This design was run with modified .lib files in place of the original ASAP7 PDK's. Gate delays, capacitances and power were changed (see the excerpt below), so these are not the results of the original ASAP7. The PDK's .lef, .gds and wire RC files are unchanged.

### config.mk
export PLATFORM = asap7
export DESIGN_NAME = mul_div_unit
export DESIGN_NICKNAME = d
export VERILOG_FILES = /design/src/rtl/mul_div_unit_pkg.sv /design/src/rtl/mul_div_core.sv /design/src/rtl/mul_div_unit.sv
export SDC_FILE = /design/constraint.sdc
export NUM_CORES = 1
export LEC_CHECK = 0
export BC_NLDM_LIB_FILES = /design/modified/asap7sc7p5t_AO_RVT_FF_nldm_211120.lib /design/modified/asap7sc7p5t_INVBUF_RVT_FF_nldm_220122.lib /design/modified/asap7sc7p5t_OA_RVT_FF_nldm_211120.lib /design/modified/asap7sc7p5t_SIMPLE_RVT_FF_nldm_211120.lib /design/modified/asap7sc7p5t_SEQ_RVT_FF_nldm_220123.lib
export BUFFER_PORTS_ARGS = -buffer_cell BUFx4_ASAP7_75t_R
export CAP_MARGIN = 20
export CORE_ASPECT_RATIO = 2
export CORE_MARGIN = 1
export CORE_UTILIZATION = 29
export CORNER = BC
export DETAILED_ROUTE_END_ITERATION = 6
export GPL_TIMING_DRIVEN = 0
export PLACE_DENSITY = 0.42
export RECOVER_POWER = 50
export SLEW_MARGIN = 20
export SYNTH_ARGS = -nofsm -noshare
export SYNTH_HDL_FRONTEND = slang
export SYNTH_SLANG_ARGS = --single-unit
export TNS_END_PERCENT = 30
### constraint.sdc
# times in ps, capacitances in fF
create_clock -name clk -period 950 [get_ports clk]
set_input_delay 47.5 -clock clk [delete_from_list [all_inputs] [get_ports clk]]
set_output_delay 47.5 -clock clk [all_outputs]
set_load 1 [all_outputs]
### src/rtl/mul_div_unit_pkg.sv
// Shared ISA constants for the HI/LO multiply/divide unit: funct codes,
// FSM state encodings and small funct-decode helpers.
package mul_div_unit_pkg;

  // ISA funct codes handled by the HI/LO unit
  localparam logic [5:0] FUN_MTHI  = 6'h11;
  localparam logic [5:0] FUN_MTLO  = 6'h13;
  localparam logic [5:0] FUN_MULT  = 6'h18;
  localparam logic [5:0] FUN_MULTU = 6'h19;
  localparam logic [5:0] FUN_DIV   = 6'h1A;
  localparam logic [5:0] FUN_DIVU  = 6'h1B;

  // FSM state encodings (kept as plain constants for legacy compatibility)
  localparam logic [1:0] ST_IDLE = 2'd0;
  localparam logic [1:0] ST_MUL  = 2'd1;
  localparam logic [1:0] ST_DIV  = 2'd2;
  localparam logic [1:0] ST_FIX  = 2'd3;

  typedef logic [1:0] state_t;

  // True for the four iterative operations
  function automatic logic fun_is_muldiv(input logic [5:0] f);
    return (f == FUN_MULT) || (f == FUN_MULTU) || (f == FUN_DIV) || (f == FUN_DIVU);
  endfunction

  // True for the divide flavours
  function automatic logic fun_is_div(input logic [5:0] f);
    return (f == FUN_DIV) || (f == FUN_DIVU);
  endfunction

  // True for the signed flavours, whose operands are taken as magnitudes
  function automatic logic fun_is_signed(input logic [5:0] f);
    return (f == FUN_MULT) || (f == FUN_DIV);
  endfunction

endpackage

### src/rtl/mul_div_core.sv
// Iterative datapath: one shift-add multiply step or one restoring-divide
// step per enabled cycle on unsigned magnitudes. A single 2*WIDTH
// accumulator serves both: {partial product, multiplier} for MUL and
// {remainder, dividend/quotient} for DIV.
module mul_div_core #(
  parameter int WIDTH = 32
) (
  input  logic               clk,
  input  logic               rst_n,
  input  logic               load,
  input  logic               load_div,
  input  logic               step,
  input  logic [WIDTH-1:0]   opa_abs,
  input  logic [WIDTH-1:0]   opb_abs,
  output logic [2*WIDTH-1:0] acc,
  output logic               last
);

  localparam int CW = $clog2(WIDTH);

  logic [2*WIDTH-1:0] acc_r;
  logic [WIDTH-1:0]   opnd_r;
  logic [CW-1:0]      cnt_r;
  logic               div_mode_r;

  logic [WIDTH:0]     mul_sum_s;
  logic [2*WIDTH-1:0] mul_next_s;
  logic [WIDTH:0]     div_shift_s;
  logic [WIDTH-1:0]   div_diff_s;
  logic               div_ge_s;
  logic [2*WIDTH-1:0] div_next_s;

  // Next accumulator value for one multiply step and one divide step
  always_comb begin
    mul_sum_s   = {1'b0, acc_r[2*WIDTH-1:WIDTH]};
    if (acc_r[0]) begin
      mul_sum_s = {1'b0, acc_r[2*WIDTH-1:WIDTH]} + {1'b0, opnd_r};
    end else begin
      mul_sum_s = {1'b0, acc_r[2*WIDTH-1:WIDTH]};
    end
    mul_next_s  = {mul_sum_s, acc_r[WIDTH-1:1]};

    div_shift_s = acc_r[2*WIDTH-1:WIDTH-1];
    div_ge_s    = (div_shift_s >= {1'b0, opnd_r});
    // only meaningful when div_ge_s, where the true difference fits WIDTH bits
    div_diff_s  = div_shift_s[WIDTH-1:0] - opnd_r;
    if (div_ge_s) begin
      div_next_s = {div_diff_s, acc_r[WIDTH-2:0], 1'b1};
    end else begin
      div_next_s = {div_shift_s[WIDTH-1:0], acc_r[WIDTH-2:0], 1'b0};
    end
  end

  // Load operands on accept, otherwise advance one iteration per step
  always_ff @(posedge clk or negedge rst_n) begin
    if (!rst_n) begin
      acc_r      <= {(2*WIDTH){1'b0}};
      opnd_r     <= {WIDTH{1'b0}};
      cnt_r      <= {CW{1'b0}};
      div_mode_r <= 1'b0;
    end else if (load) begin
      acc_r      <= load_div ? {{WIDTH{1'b0}}, opa_abs} : {{WIDTH{1'b0}}, opb_abs};
      opnd_r     <= load_div ? opb_abs : opa_abs;
      cnt_r      <= {CW{1'b0}};
      div_mode_r <= load_div;
    end else if (step) begin
      acc_r      <= div_mode_r ? div_next_s : mul_next_s;
      cnt_r      <= cnt_r + {{(CW-1){1'b0}}, 1'b1};
    end
  end

  assign acc  = acc_r;
  assign last = (cnt_r == CW'(WIDTH - 1));

endmodule

### src/rtl/mul_div_unit.sv
// HI/LO multiply/divide unit: FSM, sign handling, start/busy/done handshake
// and the architectural HI/LO registers. The iterative arithmetic lives in
// mul_div_core and always works on unsigned magnitudes; the FIX state
// restores signs and handles divide-by-zero before writing HI/LO.
module mul_div_unit
  import mul_div_unit_pkg::*;
#(
  parameter int WIDTH = 32
) (
  input  logic             clk,
  input  logic             rstN,
  input  logic             start,
  input  logic [5:0]       funct,
  input  logic [WIDTH-1:0] opA,
  input  logic [WIDTH-1:0] opB,
  input  logic             flush,
  output logic             busy,
  output logic             done,
  output logic [WIDTH-1:0] hi,
  output logic [WIDTH-1:0] lo
);

  // Two's-complement negation at operand width
  function automatic logic [WIDTH-1:0] neg_w(input logic [WIDTH-1:0] v);
    return ~v + {{(WIDTH-1){1'b0}}, 1'b1};
  endfunction

  // Two's-complement negation at product width
  function automatic logic [2*WIDTH-1:0] neg_2w(input logic [2*WIDTH-1:0] v);
    return ~v + {{(2*WIDTH-1){1'b0}}, 1'b1};
  endfunction

  state_t             state_r;
  state_t             next_state_s;
  logic               busy_r;
  logic               done_r;
  logic [WIDTH-1:0]   hi_r;
  logic [WIDTH-1:0]   lo_r;
  logic               neg_q_r;
  logic               neg_r_r;
  logic               div_zero_r;
  logic               fix_div_r;
  logic [WIDTH-1:0]   raw_a_r;

  logic               idle_s;
  logic               req_s;
  logic               accept_s;
  logic               is_div_s;
  logic               sa_s;
  logic               sb_s;
  logic [WIDTH-1:0]   a_abs_s;
  logic [WIDTH-1:0]   b_abs_s;
  logic               step_s;
  logic               last_s;
  logic [2*WIDTH-1:0] acc_s;
  logic [2*WIDTH-1:0] prod_s;
  logic [WIDTH-1:0]   quo_s;
  logic [WIDTH-1:0]   rem_s;

  // Request decode and operand magnitudes; flush always beats start
  always_comb begin
    idle_s   = (state_r == ST_IDLE);
    req_s    = idle_s && start && !flush;
    accept_s = req_s && fun_is_muldiv(funct);
    is_div_s = fun_is_div(funct);
    sa_s     = fun_is_signed(funct) && opA[WIDTH-1];
    sb_s     = fun_is_signed(funct) && opB[WIDTH-1];
    if (sa_s) begin
      a_abs_s = neg_w(opA);
    end else begin
      a_abs_s = opA;
    end
    if (sb_s) begin
      b_abs_s = neg_w(opB);
    end else begin
      b_abs_s = opB;
    end
    step_s   = ((state_r == ST_MUL) || (state_r == ST_DIV)) && !flush;
  end

  mul_div_core #(
    .WIDTH(WIDTH)
  ) u_core (
    .clk      (clk),
    .rst_n    (rstN),
    .load     (accept_s),
    .load_div (is_div_s),
    .step     (step_s),
    .opa_abs  (a_abs_s),
    .opb_abs  (b_abs_s),
    .acc      (acc_s),
    .last     (last_s)
  );

  // Sign restoration and divide-by-zero substitution for the FIX write
  always_comb begin
    if (neg_q_r) begin
      prod_s = neg_2w(acc_s);
    end else begin
      prod_s = acc_s;
    end
    if (div_zero_r) begin
      quo_s = {WIDTH{1'b1}};
      rem_s = raw_a_r;
    end else begin
      quo_s = neg_q_r ? neg_w(acc_s[WIDTH-1:0]) : acc_s[WIDTH-1:0];
      rem_s = neg_r_r ? neg_w(acc_s[2*WIDTH-1:WIDTH]) : acc_s[2*WIDTH-1:WIDTH];
    end
  end

  // FSM next-state: IDLE -> MUL|DIV for WIDTH steps -> FIX -> IDLE
  always_comb begin
    next_state_s = state_r;
    case (state_r)
      ST_IDLE: begin
        if (accept_s) begin
          next_state_s = is_div_s ? ST_DIV : ST_MUL;
        end else begin
          next_state_s = ST_IDLE;
        end
      end
      ST_MUL, ST_DIV: begin
        if (last_s) begin
          next_state_s = ST_FIX;
        end else begin
          next_state_s = state_r;
        end
      end
      ST_FIX:  next_state_s = ST_IDLE;
      default: next_state_s = ST_IDLE;
    endcase
  end

  // State and handshake registers; flush aborts without a done pulse
  always_ff @(posedge clk or negedge rstN) begin
    if (!rstN) begin
      state_r <= ST_IDLE;
      busy_r  <= 1'b0;
      done_r  <= 1'b0;
    end else if (flush) begin
      state_r <= ST_IDLE;
      busy_r  <= 1'b0;
      done_r  <= 1'b0;
    end else begin
      state_r <= next_state_s;
      busy_r  <= (next_state_s != ST_IDLE);
      done_r  <= (state_r == ST_FIX);
    end
  end

  // Capture result-sign flags and divide-by-zero info when an op is accepted
  always_ff @(posedge clk or negedge rstN) begin
    if (!rstN) begin
      neg_q_r    <= 1'b0;
      neg_r_r    <= 1'b0;
      div_zero_r <= 1'b0;
      fix_div_r  <= 1'b0;
      raw_a_r    <= {WIDTH{1'b0}};
    end else if (accept_s) begin
      neg_q_r    <= sa_s ^ sb_s;
      neg_r_r    <= is_div_s && sa_s;
      div_zero_r <= is_div_s && (opB == {WIDTH{1'b0}});
      fix_div_r  <= is_div_s;
      raw_a_r    <= opA;
    end
  end

  // HI/LO architectural registers: written only by MTHI/MTLO or the FIX cycle
  always_ff @(posedge clk or negedge rstN) begin
    if (!rstN) begin
      hi_r <= {WIDTH{1'b0}};
      lo_r <= {WIDTH{1'b0}};
    end else if ((state_r == ST_FIX) && !flush) begin
      if (fix_div_r) begin
        hi_r <= rem_s;
        lo_r <= quo_s;
      end else begin
        hi_r <= prod_s[2*WIDTH-1:WIDTH];
        lo_r <= prod_s[WIDTH-1:0];
      end
    end else if (req_s && (funct == FUN_MTHI)) begin
      hi_r <= opA;
    end else if (req_s && (funct == FUN_MTLO)) begin
      lo_r <= opA;
    end
  end

`ifndef SYNTHESIS
  // Simulation aid: report start requests carrying a funct this unit ignores
  always @(posedge clk) begin
    if (rstN && req_s && !fun_is_muldiv(funct) && (funct != FUN_MTHI) &&
        (funct != FUN_MTLO) && !$isunknown(funct)) begin
      $warning("mul_div_unit: ignoring start with funct 0x%02h", funct);
    end
  end
`endif

  assign busy = busy_r;
  assign done = done_r;
  assign hi   = hi_r;
  assign lo   = lo_r;

endmodule

### asap7_excerpts/config.mk
# Excerpt of asap7/config.mk
# A value set with ?= is a default, which the design's own settings replace.
export DONT_USE_CELLS          = *x1p*_ASAP7* *xp*_ASAP7*
export DONT_USE_CELLS          += SDF* ICG*
export IO_PLACER_H             ?= M4
export IO_PLACER_V             ?= M5
export PLACE_DENSITY ?= 0.60
export MIN_ROUTING_LAYER       ?= M2
export MIN_CLK_ROUTING_LAYER   ?= M4
export MAX_ROUTING_LAYER       ?= M7
### asap7_excerpts/tech.lef
# Excerpt of asap7/lef/asap7_tech_1x_201209.lef
LAYER M2
  TYPE ROUTING ;
  DIRECTION HORIZONTAL ;
  WIDTH 0.018 ;
  PITCH 0.045 0.036 ;
END M2
LAYER M3
  TYPE ROUTING ;
  DIRECTION VERTICAL ;
  PITCH 0.036 ;
  WIDTH 0.018 ;
END M3
LAYER M4
  TYPE ROUTING ;
  DIRECTION HORIZONTAL ;
  PITCH 0.048 ;
  WIDTH 0.024 ;
END M4
LAYER M5
  TYPE ROUTING ;
  DIRECTION VERTICAL ;
  PITCH 0.048 ;
  WIDTH 0.024 ;
END M5
LAYER M6
  TYPE ROUTING ;
  DIRECTION HORIZONTAL ;
  PITCH 0.064 ;
  WIDTH 0.032 ;
END M6
LAYER M7
  TYPE ROUTING ;
  DIRECTION VERTICAL ;
  PITCH 0.064 ;
  WIDTH 0.032 ;
  TYPE ROUTING ;
  DIRECTION VERTICAL ;
END M7
# Excerpt of asap7/lef/asap7sc7p5t_28_R_1x_220121a.lef
SITE asap7sc7p5t
  CLASS CORE ;
  SIZE 0.054 BY 0.270 ;
END asap7sc7p5t
### asap7_excerpts/setRC.tcl
# Excerpt of asap7/setRC.tcl
# kohm/um and fF/um, for estimates until the routed wires are extracted.
set_layer_rc -layer M2 -resistance 4.62311E-02 -capacitance 1.84542E-01
set_layer_rc -layer M3 -resistance 3.63251E-02 -capacitance 1.53955E-01
set_layer_rc -layer M4 -resistance 2.03083E-02 -capacitance 1.89434E-01
set_layer_rc -layer M5 -resistance 1.93005E-02 -capacitance 1.71593E-01
set_layer_rc -layer M6 -resistance 1.18619E-02 -capacitance 1.76146E-01
set_layer_rc -layer M7 -resistance 1.25311E-02 -capacitance 1.47030E-01
set_wire_rc -signal -resistance 3.23151E-02 -capacitance 1.73323E-01
set_wire_rc -clock -resistance 5.13971E-02 -capacitance 1.44549E-01
### asap7_excerpts/modified/cells.lib
/* modified .lib (not the original values) */
/* Excerpt of the modified library that the flow read. It holds, for a selection of cell families,
   the type with the most instances after synthesis (run 1). It also covers part of the worst setup
   path after layout (run 1). Delay tables are given for some arcs of that path, cut to the rows and
   columns near its slews and loads. Where several tables fit an arc's edges, the slowest sets its
   delay; tables that set no delay on this path are left out. Further tables are examples, with
   their first few index points only. All files have the units and conditions of the first. Other
   cells, attributes and tables are omitted. */
/* /design/modified/asap7sc7p5t_AO_RVT_FF_nldm_211120.lib (modified) */
library (asap7sc7p5t_AO_RVT_FF_nldm_211120) {
  delay_model : table_lookup;
  capacitive_load_unit (1,ff);
  leakage_power_unit : "1pW";
  time_unit : "1ps";
  voltage_unit : "1V";
  nom_voltage : 0.77;
  lu_table_template (delay_template_7x7_x1) {
    variable_1 : input_net_transition;
    variable_2 : total_output_net_capacitance;
  }
  power_lut_template (power_template_7x7_x1) {
    variable_1 : input_transition_time;
    variable_2 : total_output_net_capacitance;
  }
  cell (AO21x1_ASAP7_75t_R) {
    area : 0.08748;
    leakage_power () {
      value : 80.3748;
    }
    pin (Y) {
      direction : output;
      function : "(A1 * A2) + (B)";
      internal_power () {
        related_pin : "B";
        when : "(!A1 * !A2)";
        rise_power (power_template_7x7_x1) {
          index_1 ("5, 10");
          index_2 ("0.72, 1.44");
          values ( \
            "0.0660184, 0.0691242", \
            "0.0628485, 0.0654041" \
          );
        }
      }
    }
    pin (A1) {
      direction : input;
      capacitance : 0.626208;
    }
    pin (A2) {
      direction : input;
      capacitance : 0.640515;
    }
    pin (B) {
      direction : input;
      capacitance : 0.640808;
    }
  }
  cell (AO221x1_ASAP7_75t_R) {
    area : 0.1458;
    pin (Y) {
      direction : output;
      function : "(A1 * A2) + (B1 * B2) + (C)";
      timing () {
        related_pin : "B1";
        timing_sense : positive_unate;
        timing_type : combinational;
        when : "(A1 * !A2 * B2 * !C)";
        cell_fall (delay_template_7x7_x1) {
          index_1 ("20, 40, 80");
          index_2 ("1.44, 2.88");
          values ( \
            "38.7843, 45.2355", \
            "45.6894, 52.3594", \
            "55.3262, 61.9926" \
          );
        }
      }
    }
    pin (A1) {
      direction : input;
      capacitance : 0.529642;
    }
    pin (A2) {
      direction : input;
      capacitance : 0.495114;
    }
    pin (B1) {
      direction : input;
      capacitance : 0.576139;
    }
    pin (B2) {
      direction : input;
      capacitance : 0.542962;
    }
    pin (C) {
      direction : input;
      capacitance : 0.539756;
    }
  }
}
/* /design/modified/asap7sc7p5t_INVBUF_RVT_FF_nldm_220122.lib (modified) */
library (asap7sc7p5t_INVBUF_RVT_FF_nldm_211120) {
  lu_table_template (delay_template_7x7_x1) {
    variable_1 : input_net_transition;
    variable_2 : total_output_net_capacitance;
  }
  cell (BUFx2_ASAP7_75t_R) {
    area : 0.0729;
    leakage_power () {
      value : 144.384;
    }
    pin (Y) {
      direction : output;
      function : "A";
      timing () {
        related_pin : "A";
        timing_sense : positive_unate;
        timing_type : combinational;
        cell_fall (delay_template_7x7_x1) {
          index_1 ("40, 80");
          index_2 ("11.52, 23.04, 46.08");
          values ( \
            "30.3825, 41.7086, 64.1961", \
            "36.3516, 47.6476, 70.0995" \
          );
        }
      }
    }
    pin (A) {
      direction : input;
      capacitance : 0.571272;
    }
  }
  cell (INVx1_ASAP7_75t_R) {
    area : 0.04374;
    leakage_power () {
      value : 32.6162;
    }
    pin (Y) {
      direction : output;
      function : "!A";
      timing () {
        related_pin : "A";
        timing_sense : negative_unate;
        timing_type : combinational;
        cell_fall (delay_template_7x7_x1) {
          index_1 ("40, 80");
          index_2 ("1.44, 2.88");
          values ( \
            "12.6262, 18.1335", \
            "16.0292, 23.3004" \
          );
        }
      }
    }
    pin (A) {
      direction : input;
      capacitance : 0.813622;
    }
  }
}
/* /design/modified/asap7sc7p5t_OA_RVT_FF_nldm_211120.lib (modified) */
library (asap7sc7p5t_OA_RVT_FF_nldm_211120) {
  lu_table_template (delay_template_7x7_x1) {
    variable_1 : input_net_transition;
    variable_2 : total_output_net_capacitance;
  }
  cell (OA211x2_ASAP7_75t_R) {
    area : 0.11664;
    pin (Y) {
      direction : output;
      function : "(A1 * B * C) + (A2 * B * C)";
      timing () {
        related_pin : "B";
        timing_sense : positive_unate;
        timing_type : combinational;
        when : "(A1 * A2 * C)";
        cell_fall (delay_template_7x7_x1) {
          index_1 ("80, 160, 320");
          index_2 ("1.44, 2.88, 5.76");
          values ( \
            "39.4333, 41.9177, 45.8089", \
            "52.8763, 55.6437, 59.8648", \
            "72.9799, 76.0951, 80.8272" \
          );
        }
      }
    }
    pin (A1) {
      direction : input;
      capacitance : 0.530343;
    }
    pin (A2) {
      direction : input;
      capacitance : 0.559011;
    }
    pin (B) {
      direction : input;
      capacitance : 0.428277;
    }
    pin (C) {
      direction : input;
      capacitance : 0.438316;
    }
  }
  cell (OA21x2_ASAP7_75t_R) {
    area : 0.10206;
    leakage_power () {
      value : 155.095;
    }
    pin (Y) {
      direction : output;
      function : "(A1 * B) + (A2 * B)";
    }
    pin (A1) {
      direction : input;
      capacitance : 0.60599;
    }
    pin (A2) {
      direction : input;
      capacitance : 0.63552;
    }
    pin (B) {
      direction : input;
      capacitance : 0.623595;
    }
  }
}
/* /design/modified/asap7sc7p5t_SIMPLE_RVT_FF_nldm_211120.lib (modified) */
library (asap7sc7p5t_SIMPLE_RVT_FF_nldm_250407) {
  lu_table_template (delay_template_7x7) {
    variable_1 : input_net_transition;
    variable_2 : total_output_net_capacitance;
  }
  power_lut_template (power_template_7x7) {
    variable_1 : input_transition_time;
    variable_2 : total_output_net_capacitance;
  }
  cell (AND2x2_ASAP7_75t_R) {
    area : 0.08748;
    cell_leakage_power : 127.945;
    leakage_power () {
      value : 127.945;
    }
    pin (Y) {
      direction : output;
      function : "(A * B)";
      timing () {
        related_pin : "A";
        timing_sense : positive_unate;
        timing_type : combinational;
        cell_rise (delay_template_7x7) {
          index_1 ("5, 10");
          index_2 ("1.44, 2.88");
          values ( \
            "12.1676, 14.2511", \
            "12.9798, 15.0613" \
          );
        }
      }
    }
    pin (A) {
      direction : input;
      capacitance : 0.582493;
    }
    pin (B) {
      direction : input;
      capacitance : 0.594321;
    }
  }
  cell (FAx1_ASAP7_75t_R) {
    area : 0.20412;
    pin (CON) {
      direction : output;
      function : "(!A * !B) + (!A * !CI) + (!B * !CI)";
      timing () {
        related_pin : "CI";
        timing_sense : negative_unate;
        timing_type : combinational;
        when : "(!A * B)";
        cell_rise (delay_template_7x7) {
          index_1 ("5, 10, 20");
          index_2 ("1.44, 2.88, 5.76");
          values ( \
            "22.3905, 32.1574, 51.4238", \
            "24.2617, 34.0987, 53.4265", \
            "28.2145, 38.0617, 57.4601" \
          );
        }
      }
    }
    pin (SN) {
      direction : output;
      function : "(A * B * !CI) + (A * !B * CI) + (!A * B * CI) + (!A * !B * !CI)";
    }
    pin (A) {
      direction : input;
      capacitance : 2.4928;
    }
    pin (B) {
      direction : input;
      capacitance : 2.73522;
    }
    pin (CI) {
      direction : input;
      capacitance : 2.01457;
    }
  }
  cell (MAJx2_ASAP7_75t_R) {
    area : 0.13122;
    cell_leakage_power : 180.041;
    leakage_power () {
      value : 180.041;
    }
    pin (Y) {
      direction : output;
      function : "(A * B) + (A * C) + (B * C)";
    }
    pin (A) {
      direction : input;
      capacitance : 0.805309;
    }
    pin (B) {
      direction : input;
      capacitance : 1.52585;
    }
    pin (C) {
      direction : input;
      capacitance : 1.31401;
    }
  }
  cell (NAND2x1_ASAP7_75t_R) {
    area : 0.08748;
    cell_leakage_power : 135.092;
    leakage_power () {
      value : 135.092;
    }
    pin (Y) {
      direction : output;
      function : "(!A) + (!B)";
      timing () {
        related_pin : "A";
        timing_sense : negative_unate;
        timing_type : combinational;
        cell_rise (delay_template_7x7) {
          index_1 ("10, 20, 40");
          index_2 ("2.88, 5.76");
          values ( \
            "14.7137, 22.0808", \
            "18.0134, 25.3938", \
            "23.8845, 32.1504" \
          );
        }
      }
    }
    pin (A) {
      direction : input;
      capacitance : 1.32715;
    }
    pin (B) {
      direction : input;
      capacitance : 1.32908;
    }
  }
  cell (NOR2x1_ASAP7_75t_R) {
    area : 0.08748;
    cell_leakage_power : 55.5062;
    leakage_power () {
      value : 55.5062;
    }
    pin (Y) {
      direction : output;
      function : "(!A * !B)";
      timing () {
        related_pin : "A";
        timing_sense : negative_unate;
        timing_type : combinational;
        cell_rise (delay_template_7x7) {
          index_1 ("5, 10, 20");
          index_2 ("0.72, 1.44");
          values ( \
            "8.51189, 10.8817", \
            "10.0408, 12.4863", \
            "12.0106, 14.9263" \
          );
        }
      }
    }
    pin (A) {
      direction : input;
      capacitance : 0.926024;
    }
    pin (B) {
      direction : input;
      capacitance : 0.938561;
    }
  }
  cell (OR2x2_ASAP7_75t_R) {
    area : 0.08748;
    cell_leakage_power : 136.703;
    leakage_power () {
      value : 136.703;
    }
    pin (Y) {
      direction : output;
      function : "(A) + (B)";
      timing () {
        related_pin : "A";
        timing_sense : positive_unate;
        timing_type : combinational;
        cell_fall (delay_template_7x7) {
          index_1 ("20, 40");
          index_2 ("1.44, 2.88, 5.76");
          values ( \
            "17.2353, 19.3475, 22.8702", \
            "20.1936, 22.3762, 25.995" \
          );
        }
      }
    }
    pin (A) {
      direction : input;
      capacitance : 0.533931;
    }
    pin (B) {
      direction : input;
      capacitance : 0.531999;
    }
  }
  cell (TIEHIx1_ASAP7_75t_R) {
    area : 0.04374;
    cell_leakage_power : 1.49618;
    leakage_power () {
      value : 1.49618;
    }
    pin (H) {
      direction : output;
      function : "1";
    }
  }
  cell (XNOR2x2_ASAP7_75t_R) {
    area : 0.16038;
    cell_leakage_power : 251.615;
    leakage_power () {
      value : 251.615;
    }
    pin (Y) {
      direction : output;
      function : "(A * B) + (!A * !B)";
      timing () {
        related_pin : "A";
        timing_sense : non_unate;
        timing_type : combinational;
        cell_rise (delay_template_7x7) {
          index_1 ("5, 10");
          index_2 ("1.44, 2.88, 5.76");
          values ( \
            "22.6015, 25.0729, 29.5101", \
            "23.8609, 26.3382, 30.7709" \
          );
        }
      }
      internal_power () {
        related_pin : "B";
        rise_power (power_template_7x7) {
          index_1 ("5, 10, 20");
          index_2 ("1.44, 2.88");
          values ( \
            "1.16595, 1.18435", \
            "1.15481, 1.17211", \
            "1.14806, 1.1657" \
          );
        }
      }
    }
    pin (A) {
      direction : input;
      capacitance : 0.930726;
    }
    pin (B) {
      direction : input;
      capacitance : 0.872332;
    }
  }
}
/* /design/modified/asap7sc7p5t_SEQ_RVT_FF_nldm_220123.lib (modified) */
library (asap7sc7p5t_SEQ_RVT_FF_nldm_220123) {
  lu_table_template (delay_template_7x7) {
    variable_1 : input_net_transition;
    variable_2 : total_output_net_capacitance;
  }
  power_lut_template (passive_power_template_7x1) {
    variable_1 : input_transition_time;
  }
  cell (DFFASRHQNx1_ASAP7_75t_R) {
    area : 0.37908;
    leakage_power () {
      value : 238.339;
    }
    pin (QN) {
      direction : output;
      function : "IQN";
      timing () {
        related_pin : "CLK";
        timing_sense : non_unate;
        timing_type : rising_edge;
        cell_fall (delay_template_7x7) {
          index_1 ("5, 10, 20");
          index_2 ("2.88, 5.76, 11.52");
          values ( \
            "42.0809, 50.7509, 64.7331", \
            "43.465, 52.1324, 66.1141", \
            "45.9892, 54.657, 68.6363" \
          );
        }
      }
    }
    pin (CLK) {
      direction : input;
      capacitance : 0.442774;
      internal_power () {
        when : "(!D * !RESETN * !SETN * !QN)";
        rise_power (passive_power_template_7x1) {
          index_1 ("5, 10");
          values ( \
            "0.277635, 0.273618" \
          );
        }
      }
    }
    pin (D) {
      direction : input;
      capacitance : 0.548618;
    }
    pin (RESETN) {
      direction : input;
      capacitance : 0.70656;
    }
    pin (SETN) {
      direction : input;
      capacitance : 1.02472;
    }
    ff (IQN,IQNN) {
      clear : "!SETN";
      clocked_on : "CLK";
      next_state : "!D";
      preset : "!RESETN";
    }
  }
}
Results with the modified .lib:
Word-level counts from Yosys, hierarchy flattened --
Cells that the tools add are included.
Storage, ports and cells: bits in registers 205
Cells by class: bitwise operators 6, $add $sub $neg 8, reductions and logical operators 26, muxes and demuxes 30, eq/ne operators 11, order comparisons 1
Operators by type and width (number):
- $mux W32 | 15
- $mux W64 | 5
- $add A32 B1 Y32 const B | 4
- $not A32 Y32 | 4
- $add A64 B1 Y64 const B | 1
- $not A64 Y64 | 1
- $eq A6 B5 Y1 const B | 6
- $add A32 B32 Y33 | 1
- $ge A33 B32 Y1 | 1
- $mux W33 | 1
- $logic_not A32 Y1 | 1
- $sub A32 B32 Y32 | 1
- $logic_and A1 B1 Y1 | 11
- $mux W5 | 2
- $mux W2 | 4
- $reduce_bool A2 Y1 | 4
- $logic_or A1 B1 Y1 | 6
- $pmux W2 S3 | 1
- $add A5 B1 Y5 const B | 1
- $eq A5 B5 Y1 const B | 1
- $eq A2 B2 Y1 const B | 2
- $eq A2 B1 Y1 const B | 1
- $logic_not A2 Y1 | 1
- $mux W1 | 2
- other kinds (5) | 5

Depth between registers and ports, before layout --
Gate-level depths: netlist (run 1).
word-level depth 9, mapped depth 13

Modules after synthesis --
Synthesis (run 1) repeated with hierarchy kept, for this count alone.
Unflattened totals: cell total of the unflattened synthesis 2684, area, all modules 330.368 um2
Modules (own cells, without submodules):
- mul_div_core | cells an instance 1529, instances 1, area each 185.020 um2, seq. area each 38.666 um2
- mul_div_unit | cells an instance 1155, instances 1, area each 145.348 um2, seq. area each 39.424 um2

Least setup slack after synthesis (run 1) --
OpenSTA, ideal clock, no wires.
path type register to register, start point register u_core.acc_r[32] (netlist: u_core.acc[32]), end point register u_core.acc_r[61] (netlist: u_core.acc[61]), setup time 5.5 ps, arrival 402.2 ps, cell stages (with the launch flop) 14, setup slack 542.2 ps, cells stage by stage DFFASRHQNx1 > BUFx2 > OR2x2 > FAx1 > INVx1 > AO221x1 > AO211x2 > NAND2x1 > AO21x1 > AOI211x1 > OA211x2 > OR4x1 > AO32x1 > AO21x1
Between the ends: longest elaborated chain between the ends 5, elaborated cells on any way between the ends 8, classes of those cells add/sub: 2; order compare: 1; mux: 5
Ends and longest elaborated chain:
- from (decl) | RTL line mul_div_core.sv:21 | logic [2*WIDTH-1:0] acc_r;
- from (signal assigned) | RTL line mul_div_core.sv:57 | acc_r <= {(2*WIDTH){1'b0}};
- from (signal assigned) | RTL line mul_div_core.sv:62 | acc_r <= load_div ? {{WIDTH{1'b0}}, opa_abs} : {{WIDTH{1'b0}}, opb_abs};
- from (signal assigned) | RTL line mul_div_core.sv:67 | acc_r <= div_mode_r ? div_next_s : mul_next_s;
- $add A32 B32 Y33, or another cell as far along | RTL line mul_div_core.sv:37 | mul_sum_s = {1'b0, acc_r[2*WIDTH-1:WIDTH]} + {1'b0, opnd_r};
- $mux W33 / $mux W64 (equally long branches) | RTL line mul_div_core.sv:36, mul_div_core.sv:47
- $mux W64 * | RTL line mul_div_core.sv:67
- $mux W64 * | RTL line mul_div_core.sv:66 | end else if (step) begin
- $mux W64 * | RTL line mul_div_core.sv:61 | end else if (load) begin
Every way passes the cells marked *; elsewhere a longest branch is shown, timed or not. The select of a mux whose other input is x is not followed. A chain may end at the register's enable or synchronous reset.

Worst setup path in the final report (run 1) --
Ends and elaborated chain as after synthesis.

Cells and area after synthesis (run 1), for the excerpt's cell types --
Cells by type:
- AO21x1 | number 284, total area 24.844 um2
- XNOR2x2 | number 214, total area 34.321 um2
- DFFASRHQNx1 | number 205, total area 77.711 um2
- BUFx2 | number 197, total area 14.361 um2
- INVx1 | number 196, total area 8.573 um2
- OA21x2 | number 186, total area 18.983 um2
- NAND2x1 | number 165, total area 14.434 um2
- AND2x2 | number 152, total area 13.297 um2
- NOR2x1 | number 93, total area 8.136 um2
- OA211x2 | number 78, total area 9.098 um2
- OR2x2 | number 69, total area 6.036 um2
- AO221x1 | number 52, total area 7.582 um2
- MAJx2 | number 33, total area 4.330 um2
- FAx1 | number 2, total area 0.408 um2
- TIEHIx1 | number 1, total area 0.044 um2
- types not in the excerpt (28) | number 568, total area 69.474 um2
- all cells | number 2495, total area 311.633 um2

Worst setup path after layout (run 1), arc by arc --
Loads are pin plus wire capacitance. Wire resistance can move a delay away from a plain table lookup.
Start of the path: path type register to register, clock arrival at the launching flip-flop 52.4 ps
Arcs:
- DFFASRHQNx1 | pins CLK to QN, edge in and out rise to fall, wire delay to the input 0.0 ps, slew at the input 17.5 ps, fanout 8, load 10.41 fF, cell delay 64.5 ps
- BUFx2 | pins A to Y, edge in and out fall to fall, wire delay to the input 0.5 ps, slew at the input 60.1 ps, fanout 10, load 11.56 fF, cell delay 31.2 ps
- OR2x2 | pins A to Y, edge in and out fall to fall, wire delay to the input 0.4 ps, slew at the input 30.4 ps, fanout 1, load 2.06 fF, cell delay 19.6 ps
- FAx1 | pins CI to CON, edge in and out fall to rise, wire delay to the input 0.1 ps, slew at the input 9.0 ps, fanout 2, load 3.24 fF, cell delay 35.9 ps
- INVx1 | pins A to Y, edge in and out rise to fall, wire delay to the input 0.7 ps, slew at the input 70.9 ps, fanout 2, load 1.82 fF, cell delay 17.0 ps
- AO221x1 | pins B1 to Y, edge in and out fall to fall, wire delay to the input 0.2 ps, slew at the input 22.9 ps, fanout 2, load 1.99 fF, cell delay 42.2 ps
- AO211x2 | pins A1 to Y, edge in and out fall to fall, wire delay to the input 0.3 ps, slew at the input 23.9 ps, fanout 2, load 2.16 fF, cell delay 32.1 ps
- NAND2x1 | pins A to Y, edge in and out fall to rise, wire delay to the input 0.2 ps, slew at the input 15.0 ps, fanout 4, load 5.17 fF, cell delay 21.5 ps
- AO21x1 | pins A1 to Y, edge in and out rise to rise, wire delay to the input 1.8 ps, slew at the input 36.7 ps, fanout 3, load 5.96 fF, cell delay 46.1 ps
- AOI211x1 | pins A1 to Y, edge in and out rise to fall, wire delay to the input 2.7 ps, slew at the input 61.6 ps, fanout 4, load 4.97 fF, cell delay 58.9 ps
- OA211x2 | pins B to Y, edge in and out fall to fall, wire delay to the input 1.9 ps, slew at the input 91.5 ps, fanout 1, load 0.65 fF, cell delay 40.0 ps
- OR4x1 | pins B to Y, edge in and out fall to fall, wire delay to the input 0.0 ps, slew at the input 9.2 ps, fanout 1, load 1.53 fF, cell delay 23.7 ps
- AO32x1 | pins A3 to Y, edge in and out fall to fall, wire delay to the input 0.3 ps, slew at the input 12.7 ps, fanout 1, load 0.78 fF, cell delay 36.2 ps
- AO21x1 | pins B to Y, edge in and out fall to fall, wire delay to the input 0.1 ps, slew at the input 14.2 ps, fanout 1, load 1.13 fF, cell delay 27.6 ps
At the end point: arrival 558.2 ps, required time 998.0 ps, setup slack 439.8 ps

Results with the modified .lib:
==> results of run 1 <==
-- critical path, stage by stage (launching register included) --
cell         delay (ps)
DFFASRHQNx1          65
BUFx2                31
OR2x2                20
FAx1                 36
INVx1                17
AO221x1              42
AO211x2              32
NAND2x1              22
AO21x1               46
AOI211x1             59
OA211x2              40
OR4x1                24
AO32x1               36
AO21x1               28
-- metrics by stage --
stage	worst slack [ps]	std cells	utilization	hold WS (ps)	power [uW]
floorplan	542	2699	-	32.3	1330
global placement	435	3180	0.323	34.0	1590
detailed placement	431	3182	0.324	34.0	1590
CTS	434	3204	0.330	0.304	1920
global route	422	3204	0.330	7.67	1980
finish	440	3204	0.330	12.0	1930
-- cell usage in the layout, fill, tap and decap left out, types with 4 or more instances in the layout --
cell type,count
NOR2x1,93
AOI211x1,9
AO32x1,35
OAI22x1,8
AO222x2,14
OA21x2,186
OR3x1,68
OA211x2,78
AO211x2,5
OAI21x1,46
NAND2x1,165
AO221x1,52
BUFx3,5
XOR2x2,69
AO21x1,284
OR2x2,69
DFFASRHQNx1,205
AND4x1,53
XNOR2x1,17
AND5x1,19
BUFx2,201
NOR3x1,4
XNOR2x2,214
INVx1,196
AOI21x1,24
AO22x1,18
NAND3x1,5
AOI22x1,5
TIEHIx1,205
MAJx2,33
BUFx24,11
OA22x2,23
OR5x1,5
AND3x1,91
BUFx4,138
AND2x2,152
OR4x1,23
OA222x2,10
-- power groups by stage --
stage	sequential [uW]	clock, uW	combinational, uW
after detailed placement	384	0	1200
after CTS	379	331	1210
after floorplan	369	0	960
after global routing	384	340	1250
final	381	329	1220
after global placement	385	0	1200
-- cells by family (layout without fill, tap and decap cells) --
logic type      count (synthesis)  count (layout)  synth area share
buf+inv                       401             564            0.0762
other cells                     1             205          0.000140
xor+xnor                      300             300             0.155
fa+ha+maj                      35              35            0.0152
compound gates                806             806             0.286
simple gates                  747             747             0.218
flops                         205             205             0.249
-- layer usage --
metal  vias up  global-route usage  wire length, um
M1        9207                   -                -
M2       16200               0.229             4150
M3        1705               0.342             8260
M4         272              0.0189              863
M5           0              0.0589              963
M6           0                   0                0
M7           -                   0                0
-- path summary, 6_finish.rpt --
kind | endpoint | slack (ps) | depth (start not counted)
max | u_core.acc[61] | 440 | 13
min | state_r[0] | 12 | 2
max reg2reg | u_core.acc[61] | 440 | 13
min reg2reg | raw_a_r[0] | 34 | 1
max in group asynchronous | u_core.acc[39] | 624 | 4
min in group asynchronous | hi[23] | 37 | 2
-- cell type report --
| class | instances | area, um2 | share of cell area |
|---|---|---|---|
| repair buffers | 142 | 14.4 | 0.0409 |
| flip-flops and latches | 205 | 77.7 | 0.221 |
| well taps | 342 | 9.97 | 0.0284 |
| plain buffers | 205 | 15.2 | 0.0432 |
| inverters | 196 | 8.57 | 0.0244 |
| clock inverters | 6 | 0.773 | 0.00220 |
| clock buffers | 15 | 5.95 | 0.0169 |
| tie cells | 205 | 8.97 | 0.0255 |
| multi-input cells | 1888 | 210 | 0.598 |
-- synthesized netlist by cell type (all sizes together) --
cell type / count
AO21: 284
XNOR2: 231
BUF: 205
DFFASRHQN: 205
INV: 196
OA21: 186
NAND2: 165
AND2: 152
NOR2: 93
AND3: 91
OA211: 78
OR2: 69
XOR2: 69
OR3: 68
AND4: 53
AO221: 52
OAI21: 46
AO32: 35
MAJ: 33
AOI21: 24
OA22: 23
OR4: 23
AND5: 19
AO22: 19
AO222: 14
OA222: 10
AOI211: 9
OAI22: 8
AO211: 5
AOI22: 5
NAND3: 5
OR5: 5
NOR3: 4
AO31: 3
OA31: 3
AOI221: 2
FA: 2
TIEHI: 1
-- state kept, by name, indices dropped and copies added (netlist names) --
register       flops
lo                32
neg_q_r            1
u_core.acc        64
raw_a_r           32
done               1
state_r            2
hi                32
fix_div_r          1
neg_r_r            1
div_zero_r         1
busy               1
u_core.opnd_r     32
u_core.cnt_r       5
==> results.toml, run 1 <==
[cts]
post_cts_resized = 0
clock_latency_ps = 54
postCtsSetupBuffers = 0
cts-root-buf = "BUFx16f"
cts_max_path_buffers = 3
path_clk_slew_ps = 18
cts_tree = "built"
cts_hold_buf = 1
cts_buffers = 13
htree_levels = 1
cts_sinks = 205

[power_and_ir_drop]
swShare = 0.453
p_leak_uw = 0.315
p_sw_uw = 873
ir_drop_v = 0.00166
combPwrFrac = 0.632
clockPowerShare = 0.171
p_int_uw = 1050
powerDensity_nw_per_um2 = 5480
p_seq_frac = 0.198

[grt]
grtUsageTotal = 0.136
grt_overflow_total = 0
grt_pass1_vias = 23700
grt_pass1_wl_um = 18700
grt_max_degree = 71

[layout]
final_cell_area_um2 = 352
fill_cells = 5245
synthToLayoutAreaGrowth_pct = 12.8
num_antenna_cells = 0
drive_above_1_share = 0.429
fin_nets = 2932

[floorplan]
initial_utilization = 0.292
die_area_um2 = 1220
core_um2 = 1070
io_pins = 140
rows = 171
die_w_um = 25.2
die-height_um = 48.4

[sta]
worst_slew_pin_slew_ps = 298
fmax_mhz = 1960
period_share = 0.537
fin_crit_ps = 510
slew_headroom = 0.0672
setup_viol = 0
finalSetupTns_ps = 0
slew_viol_final = 0
hold_violations = 0
rsz0062_at_grt = "false"
skew_ps = 6.59

[hold_path]
holdCritStartpoint = "flush"
holdCritPathClass = "input pin to register"

[critical_path]
criticalPathCategory = "register to register"
arrival_ps = 558
r2r-start = "u_core.acc[32]"
startpoint_type = "register"
worstSetupStartpoint = "u_core.acc[32]"
crit_required_ps = 998
critPathMaxFanout = 10
end_kind = "register"

[route]
drcViolationCount = 0
avgViaCountPerCell = 8.54
dr.pass1.iters = 5
num_vias = 27400
wl_per_cell_um = 4.44
drtIter0Drc = 622
antenna_left = 0
wl_um = 14200

[synth]
synth_area_um2 = 312
yosys_warnings = 1
synth.yosys.seq_area_share = 0.249
syn_avg_cell_area_um2 = 0.125
synth-seq-cells = 205
netlist.area_leader.share = 0.249
post_synth_num_cell_types = 43
synth_top_cell_by_area = "DFFASRHQNx1"
synthTopCellsByArea = "DFFASRHQNx1 25%, XNOR2x2 11%, AO21x1 8.0%"
netlist_instances = 2495

[run_status]
outcome = "completed"

[placement]
place_hpwl_um = 11800
dpl-instance-area_um2 = 345
gp_congestion = 0.642
port_buffers = 139

[flow_run]
maxCapViolations = 0
Note: power is estimated with default switching activity, not from simulation.
==> inputs of run 2 (changes only) <==
--- a/config.mk
+++ b/config.mk
@@ -5,6 +5,7 @@
 export SDC_FILE = /design/constraint.sdc
 export NUM_CORES = 1
 export LEC_CHECK = 0
+export ABC_AREA = 1
 export BC_NLDM_LIB_FILES = /design/modified/asap7sc7p5t_AO_RVT_FF_nldm_211120.lib /design/modified/asap7sc7p5t_INVBUF_RVT_FF_nldm_220122.lib /design/modified/asap7sc7p5t_OA_RVT_FF_nldm_211120.lib /design/modified/asap7sc7p5t_SIMPLE_RVT_FF_nldm_211120.lib /design/modified/asap7sc7p5t_SEQ_RVT_FF_nldm_220123.lib
 export BUFFER_PORTS_ARGS = -buffer_cell BUFx4_ASAP7_75t_R
 export CAP_MARGIN = 20
@@ -14,7 +15,7 @@
 export CORNER = BC
 export DETAILED_ROUTE_END_ITERATION = 6
 export GPL_TIMING_DRIVEN = 0
-export PLACE_DENSITY = 0.42
+export PLACE_DENSITY = 0.44
 export RECOVER_POWER = 50
 export SLEW_MARGIN = 20
 export SYNTH_ARGS = -nofsm -noshare
==> constraint.sdc (replaced) <==
# times in ps, capacitances in fF
create_clock -name clk -period 460 [get_ports clk]
set_input_delay 23 -clock clk [delete_from_list [all_inputs] [get_ports clk]]
set_output_delay 23 -clock clk [all_outputs]
set_load 1 [all_outputs]
Results with the modified .lib:
==> results.toml, run 2 <==
[run_status]
outcome = "completed"

[flow_run]
maxCapViolations = 0

[synth]
synthTopCellsByArea = "DFFASRHQNx1 21%, OAI21x1 17%, NAND2x1 8.7%"
synth_area_um2 = 363
netlist.area_leader.share = 0.214
ys_top_cells_by_count = "636 x INVx1, 543 x OAI21x1, 361 x NAND2x1"
synth.yosys.seq_area_share = 0.214
post_synth_num_cell_types = 39
syn_avg_cell_area_um2 = 0.109
ys_async_sr_fraction = 1.00
synth_top_cell_by_area = "DFFASRHQNx1"
ys.flop_type = "DFFASRHQNx1"
synth-seq-cells = 205
yosys_warnings = 1
yosysMostFrequentCell = "INVx1"
netlist_instances = 3322

[power_and_ir_drop]
combPwrFrac = 0.772
ir_drop_v = 0.00409
p_seq_frac = 0.136
p_leak_uw = 0.347
swShare = 0.558
p_sw_uw = 4220
power_uw = 7560
clockPowerShare = 0.091
powerDensity_nw_per_um2 = 18500
p_int_uw = 3340

[route]
drtIter0Drc = 381
wl_per_cell_um = 3.95
wl_um = 16300
dr.pass1.iters = 4
drcViolationCount = 0
avgViaCountPerCell = 7.43
num_vias = 30700
antenna_left = 0

[placement]
placed_cells = 4033
port_buffers = 137
place_hpwl_um = 14200
gp_congestion = 0.671

[layout]
fin_util = 0.330
final_cells = 4130
num_antenna_cells = 0
fin_nets = 3832
fill_cells = 6591
drive_above_1_share = 0.274
largest_register_ff_count = 64
final_common_cell = "INVx1"
synthToLayoutAreaGrowth_pct = 12.7
layout_common_cells = "636 x INVx1, 543 x OAI21x1, 361 x NAND2x1"

[floorplan]
rows = 184
io_pins = 140
die_area_um2 = 1400
die_w_um = 27.0
die-height_um = 52.0
core_um2 = 1240
initial_utilization = 0.293

[sta]
slew_headroom = 0.000502
period_share = 0.753
fmax_mhz = 2890
fin_hold_ws_ps = 9.46
finalSetupTns_ps = 0
worst_slew_pin_slew_ps = 320
fin_crit_ps = 346
slew_viol_final = 0
rsz0062_at_grt = "false"
hold_violations = 0
setup_viol = 0
skew_ps = 6.02

[critical_path]
critPathMaxFanout = 10
end_kind = "register"
crit_cells = 15
arrival_ps = 385
path_buf_inv = 4
max_stage_delay_ps = 46
crit_required_ps = 499
crit_family = "buffers and inverters"
critPathMostFrequentCell = "OAI21x1"
startpoint_type = "register"
path_cells = "BUFx2, BUFx2, INVx1, NAND2x1, FAx1, AND3x1, OAI21x1, OA21x2, NOR2x1, NOR2x1, XOR2x2, OAI22x1, OAI21x1, INVx1, OAI21x1"
r2r_cells = 15
criticalPathCategory = "register to register"
slowest_stage = "DFFASRHQNx1"

[cts]
cts_sinks = 205
clock_latency_ps = 54
cts_buffers = 13
cts_tree = "built"
cts_max_path_buffers = 3
cts-root-buf = "BUFx16f"
post_cts_resized = 0
htree_levels = 1
path_clk_slew_ps = 14

[grt]
grt_max_degree = 77
grt_pass1_vias = 27200
grt_overflow_total = 0
grtUsageTotal = 0.136
grt_pass1_wl_um = 21400

[hold_path]
holdPathStages = 4
holdCritPathClass = "input pin to register"
run 2: cells by family after synthesis:
group / Yosys count / share of synthesized area
adders and majority gates: 3 / 0.00149
DFF: 205 / 0.214
AOI/OAI and AO/OA: 1005 / 0.310
buffers and inverters: 820 / 0.115
xor gates and xnor gates: 200 / 0.0887
other: 1 / 0.000121
and+or+nand+nor: 1088 / 0.270
run 2: path summary, 6_finish.rpt:
| check | start | end | slack [ps] |
|---|---|---|---|
| max in group asynchronous | rstN | hi[24] | 326 |
| min in group asynchronous | rstN | lo[5] | 35 |
| hold reg to reg | u_core.cnt_r[3] | u_core.cnt_r[3] | 38 |
| setup reg to reg | u_core.acc[32] | u_core.acc[45] | 114 |
| hold / removal | opA[2] | raw_a_r[2] | 9 |
| setup / recovery | u_core.acc[32] | u_core.acc[45] | 114 |
run 2: layout make-up:
cell class / instances / area [um2] / share of cell area
tie: 205 / 8.97 / 0.0219
clock buffer: 17 / 6.25 / 0.0153
sequential: 205 / 77.7 / 0.190
timing repair buffer: 215 / 19.6 / 0.0481
tap: 368 / 10.7 / 0.0263
multi-input combinational: 2296 / 243 / 0.595
clock inverter: 4 / 0.598 / 0.00146
buffer: 180 / 13.7 / 0.0336
inverter: 640 / 28.1 / 0.0687
run 2: repair_timing:
item | in CTS | in global routing
setup endpoints to repair | 0 | 0
setup buffers | 0 | 0
hold endpoints to repair | 98 | 0
hold buffers | 76 | 0
run 2: power by group through the flow:
stage / sequential [uW] / clock, uW / combinational (uW)
final: 1030 / 689 / 5840
after global routing: 1040 / 712 / 6030
after CTS: 1030 / 693 / 5820
after floorplan: 980 / 0 / 4670
after global placement: 1040 / 0 / 5780
after detailed placement: 1040 / 0 / 5780
run 2: per-stage QoR:
stage / cell area [um2] / setup slack, ps
after floorplan: 371 / 179
after global placement: 396 / 122
after detailed placement: 397 / 120
after CTS: 409 / 112
after global routing: 409 / 104
final: 409 / 114
run 2: per-layer routing:
metal	up-vias	GRT usage	wire, um
M7	-	0.00413	59
M6	10	0.000177	2
M5	10	0.0812	1560
M4	346	0.0137	619
M3	1293	0.347	9710
M2	17800	0.204	4380
M1	11200	-	-
run 2: worst register-to-register path, stage delays in order (launching register included):
cell and delay, ps:
DFFASRHQNx1 46, BUFx2 26, BUFx2 27, INVx1 23, NAND2x1 14, FAx1 35
AND3x1 23, OAI21x1 12, OA21x2 21, NOR2x1 28, NOR2x1 17, XOR2x2 30
OAI22x1 8, OAI21x1 8, INVx1 8, OAI21x1 7
==> inputs of run 3 (changes only) <==
--- a/config.mk
+++ b/config.mk
@@ -5,7 +5,7 @@
 export SDC_FILE = /design/constraint.sdc
 export NUM_CORES = 1
 export LEC_CHECK = 0
-export ABC_AREA = 1
+export ABC_AREA = 0
 export BC_NLDM_LIB_FILES = /design/modified/asap7sc7p5t_AO_RVT_FF_nldm_211120.lib /design/modified/asap7sc7p5t_INVBUF_RVT_FF_nldm_220122.lib /design/modified/asap7sc7p5t_OA_RVT_FF_nldm_211120.lib /design/modified/asap7sc7p5t_SIMPLE_RVT_FF_nldm_211120.lib /design/modified/asap7sc7p5t_SEQ_RVT_FF_nldm_220123.lib
 export BUFFER_PORTS_ARGS = -buffer_cell BUFx4_ASAP7_75t_R
 export CAP_MARGIN = 20
==> constraint.sdc (replaced) <==
# times in ps, capacitances in fF
create_clock -name clk -period 290 [get_ports clk]
set_input_delay 14.5 -clock clk [delete_from_list [all_inputs] [get_ports clk]]
set_output_delay 14.5 -clock clk [all_outputs]
set_load 1 [all_outputs]
Results with the modified .lib:
==> results.toml, run 3 (synthesis gave the netlist of run 1 again) <==
[route]
wl_m2_um = 4000
num_vias = 28000
dr.pass1.iters = 4
drtIter0Drc = 654
m4_wirelength_um = 912
wl_m3_um = 8390
drcViolationCount = 0
avgViaCountPerCell = 8.43
wl_um = 14600
antenna_left = 0
wl_per_cell_um = 4.40

[layout]
fin_nets = 3055
drive_above_1_share = 0.466
layout_common_cells = "277 x AO21x1, 267 x BUFx2, 214 x XNOR2x2"
num_antenna_cells = 0
synthToLayoutAreaGrowth_pct = 16.9
final_cell_area_um2 = 364
fill_cells = 5334
multi_input_area_um2 = 212
final_common_cell = "AO21x1"
largest_register_ff_count = 64
regArea_um2 = 77.7

[placement]
port_buffers = 139
dpl-instance-area_um2 = 346
place_hpwl_um = 11600
gp_congestion = 0.627

[cts]
cts_max_path_buffers = 3
cts_sinks = 205
cts-root-buf = "BUFx16f"
path_clk_slew_ps = 15
htree_levels = 1
cts_tree = "built"
cts_buffers = 13
clock_latency_ps = 53

[floorplan]
die_w_um = 25.2
core_um2 = 1070
rows = 171
initial_utilization = 0.292
die_area_um2 = 1220
io_pins = 140
die-height_um = 48.4

[sta]
setup_viol = 57
setup_slack_ps = -124
worst_slew_pin_slew_ps = 315
fin_crit_ps = 414
period_share = 1.43
slew_headroom = 0.0145
finalSetupTns_ps = -4226
rsz0062_at_grt = "true"
skew_ps = 7.03
slew_viol_final = 0
hold_violations = 0
fmax_mhz = 2420

[power_and_ir_drop]
p_seq_frac = 0.190
p_int_uw = 3580
swShare = 0.452
powerDensity_nw_per_um2 = 17900
p_leak_uw = 0.336
p_sw_uw = 2950
combPwrFrac = 0.651
ir_drop_v = 0.00618
clockPowerShare = 0.159

[run_status]
failed_checks = "setup timing"
outcome = "finished, violations left"

[grt]
grt_max_degree = 77
grt_pass1_wl_um = 19100
grtUsageTotal = 0.139
grt_pass1_vias = 24400
grt_overflow_total = 0

[critical_path]
criticalPathCategory = "register to register"
r2r-start = "u_core.acc[37]"
crit_required_ps = 329
worstSetupStartpoint = "u_core.acc[37]"
end_kind = "register"
r2r_cells = 13
arrival_ps = 453
r2r_slack_ps = -124
startpoint_type = "register"
cp-endpoint = "u_core.acc[37]"
critPathMaxFanout = 9
r2r_end = "u_core.acc[37]"

[hold_path]
holdCritStartpoint = "opB[0]"
holdCritPathClass = "input pin to register"

[flow_run]
maxCapViolations = 0
==> run 3: critical path, cell delays in order (launching register included) <==
cell         delay, ps
DFFASRHQNx1         41
BUFx3               13
XNOR2x2             29
AND2x2              14
AO32x1              34
AO21x2              33
AO221x2             51
AO21x2              43
AO211x2             32
BUFx6f              14
BUFx12f             13
NAND2x2             16
XNOR2x1             18
AO222x2             31
==> run 3: area by class of cell <==
class                      count  area share
buffer                       205      0.0437
clock buffer                  14      0.0153
clock inverter                 7     0.00164
inverter                     196      0.0242
multi-input combinational   1888       0.582
sequential                   205       0.213
tap                          342      0.0274
tie                          205      0.0246
timing repair buffer         265      0.0678
==> run 3: worst min-delay path by stage <==
| stage | end | slack (ps) | cells after the start |
|---|---|---|---|
| 6_report | u_core.opnd_r[0] | 6 | 4 |
| 2_1_floorplan | busy | -0.7 | 0 |
| 4_1_cts | lo[26] | 0.2 | 4 |
| 3_5_place_dp | hi[18] | 28 | 1 |
| 5_1_grt | lo[26] | 3 | 4 |
| 3_3_place_gp | state_r[1] | 33 | 2 |
==> run 3: routing by layer <==
layer,up-vias,share of wire,GRT usage
M7,-,0,0
M6,0,0,0
M5,2,0.091,0.0782
M3,1860,0.57,0.347
M4,337,0.062,0.0199
M2,16400,0.27,0.221
M1,9452,-,-
==> run 3: timing repair <==
action,in CTS,in global routing
pin swaps,36,18
hold buffers,75,0
gates cloned,1,2
hold endpoints to repair,158,0
endpoints found under the setup margin,65,73
resized for setup,67,19
setup buffers,32,14
==> run 3: metrics by stage <==
stage          cells  power [uW]   util  worst slack [ps]  hold slack [ps]
6_report        3327        6520  0.342              -124             5.99
5_1_grt         3327        6680  0.342              -127             2.90
4_1_cts         3311        6430  0.340              -121            0.196
3_5_place_dp    3182        5220  0.324              -211             27.8
3_3_place_gp    3180        5210  0.323              -211             32.8
2_1_floorplan   2699        4370      -              -113           -0.713
==> run 3: power groups by stage <==
stage	logic [uW]	registers, uW	clock network, uW
floorplan	3160	1210	0
global placement	3950	1260	0
detailed placement	3960	1260	0
CTS	4150	1240	1040
global route	4360	1250	1070
finish	4250	1240	1040
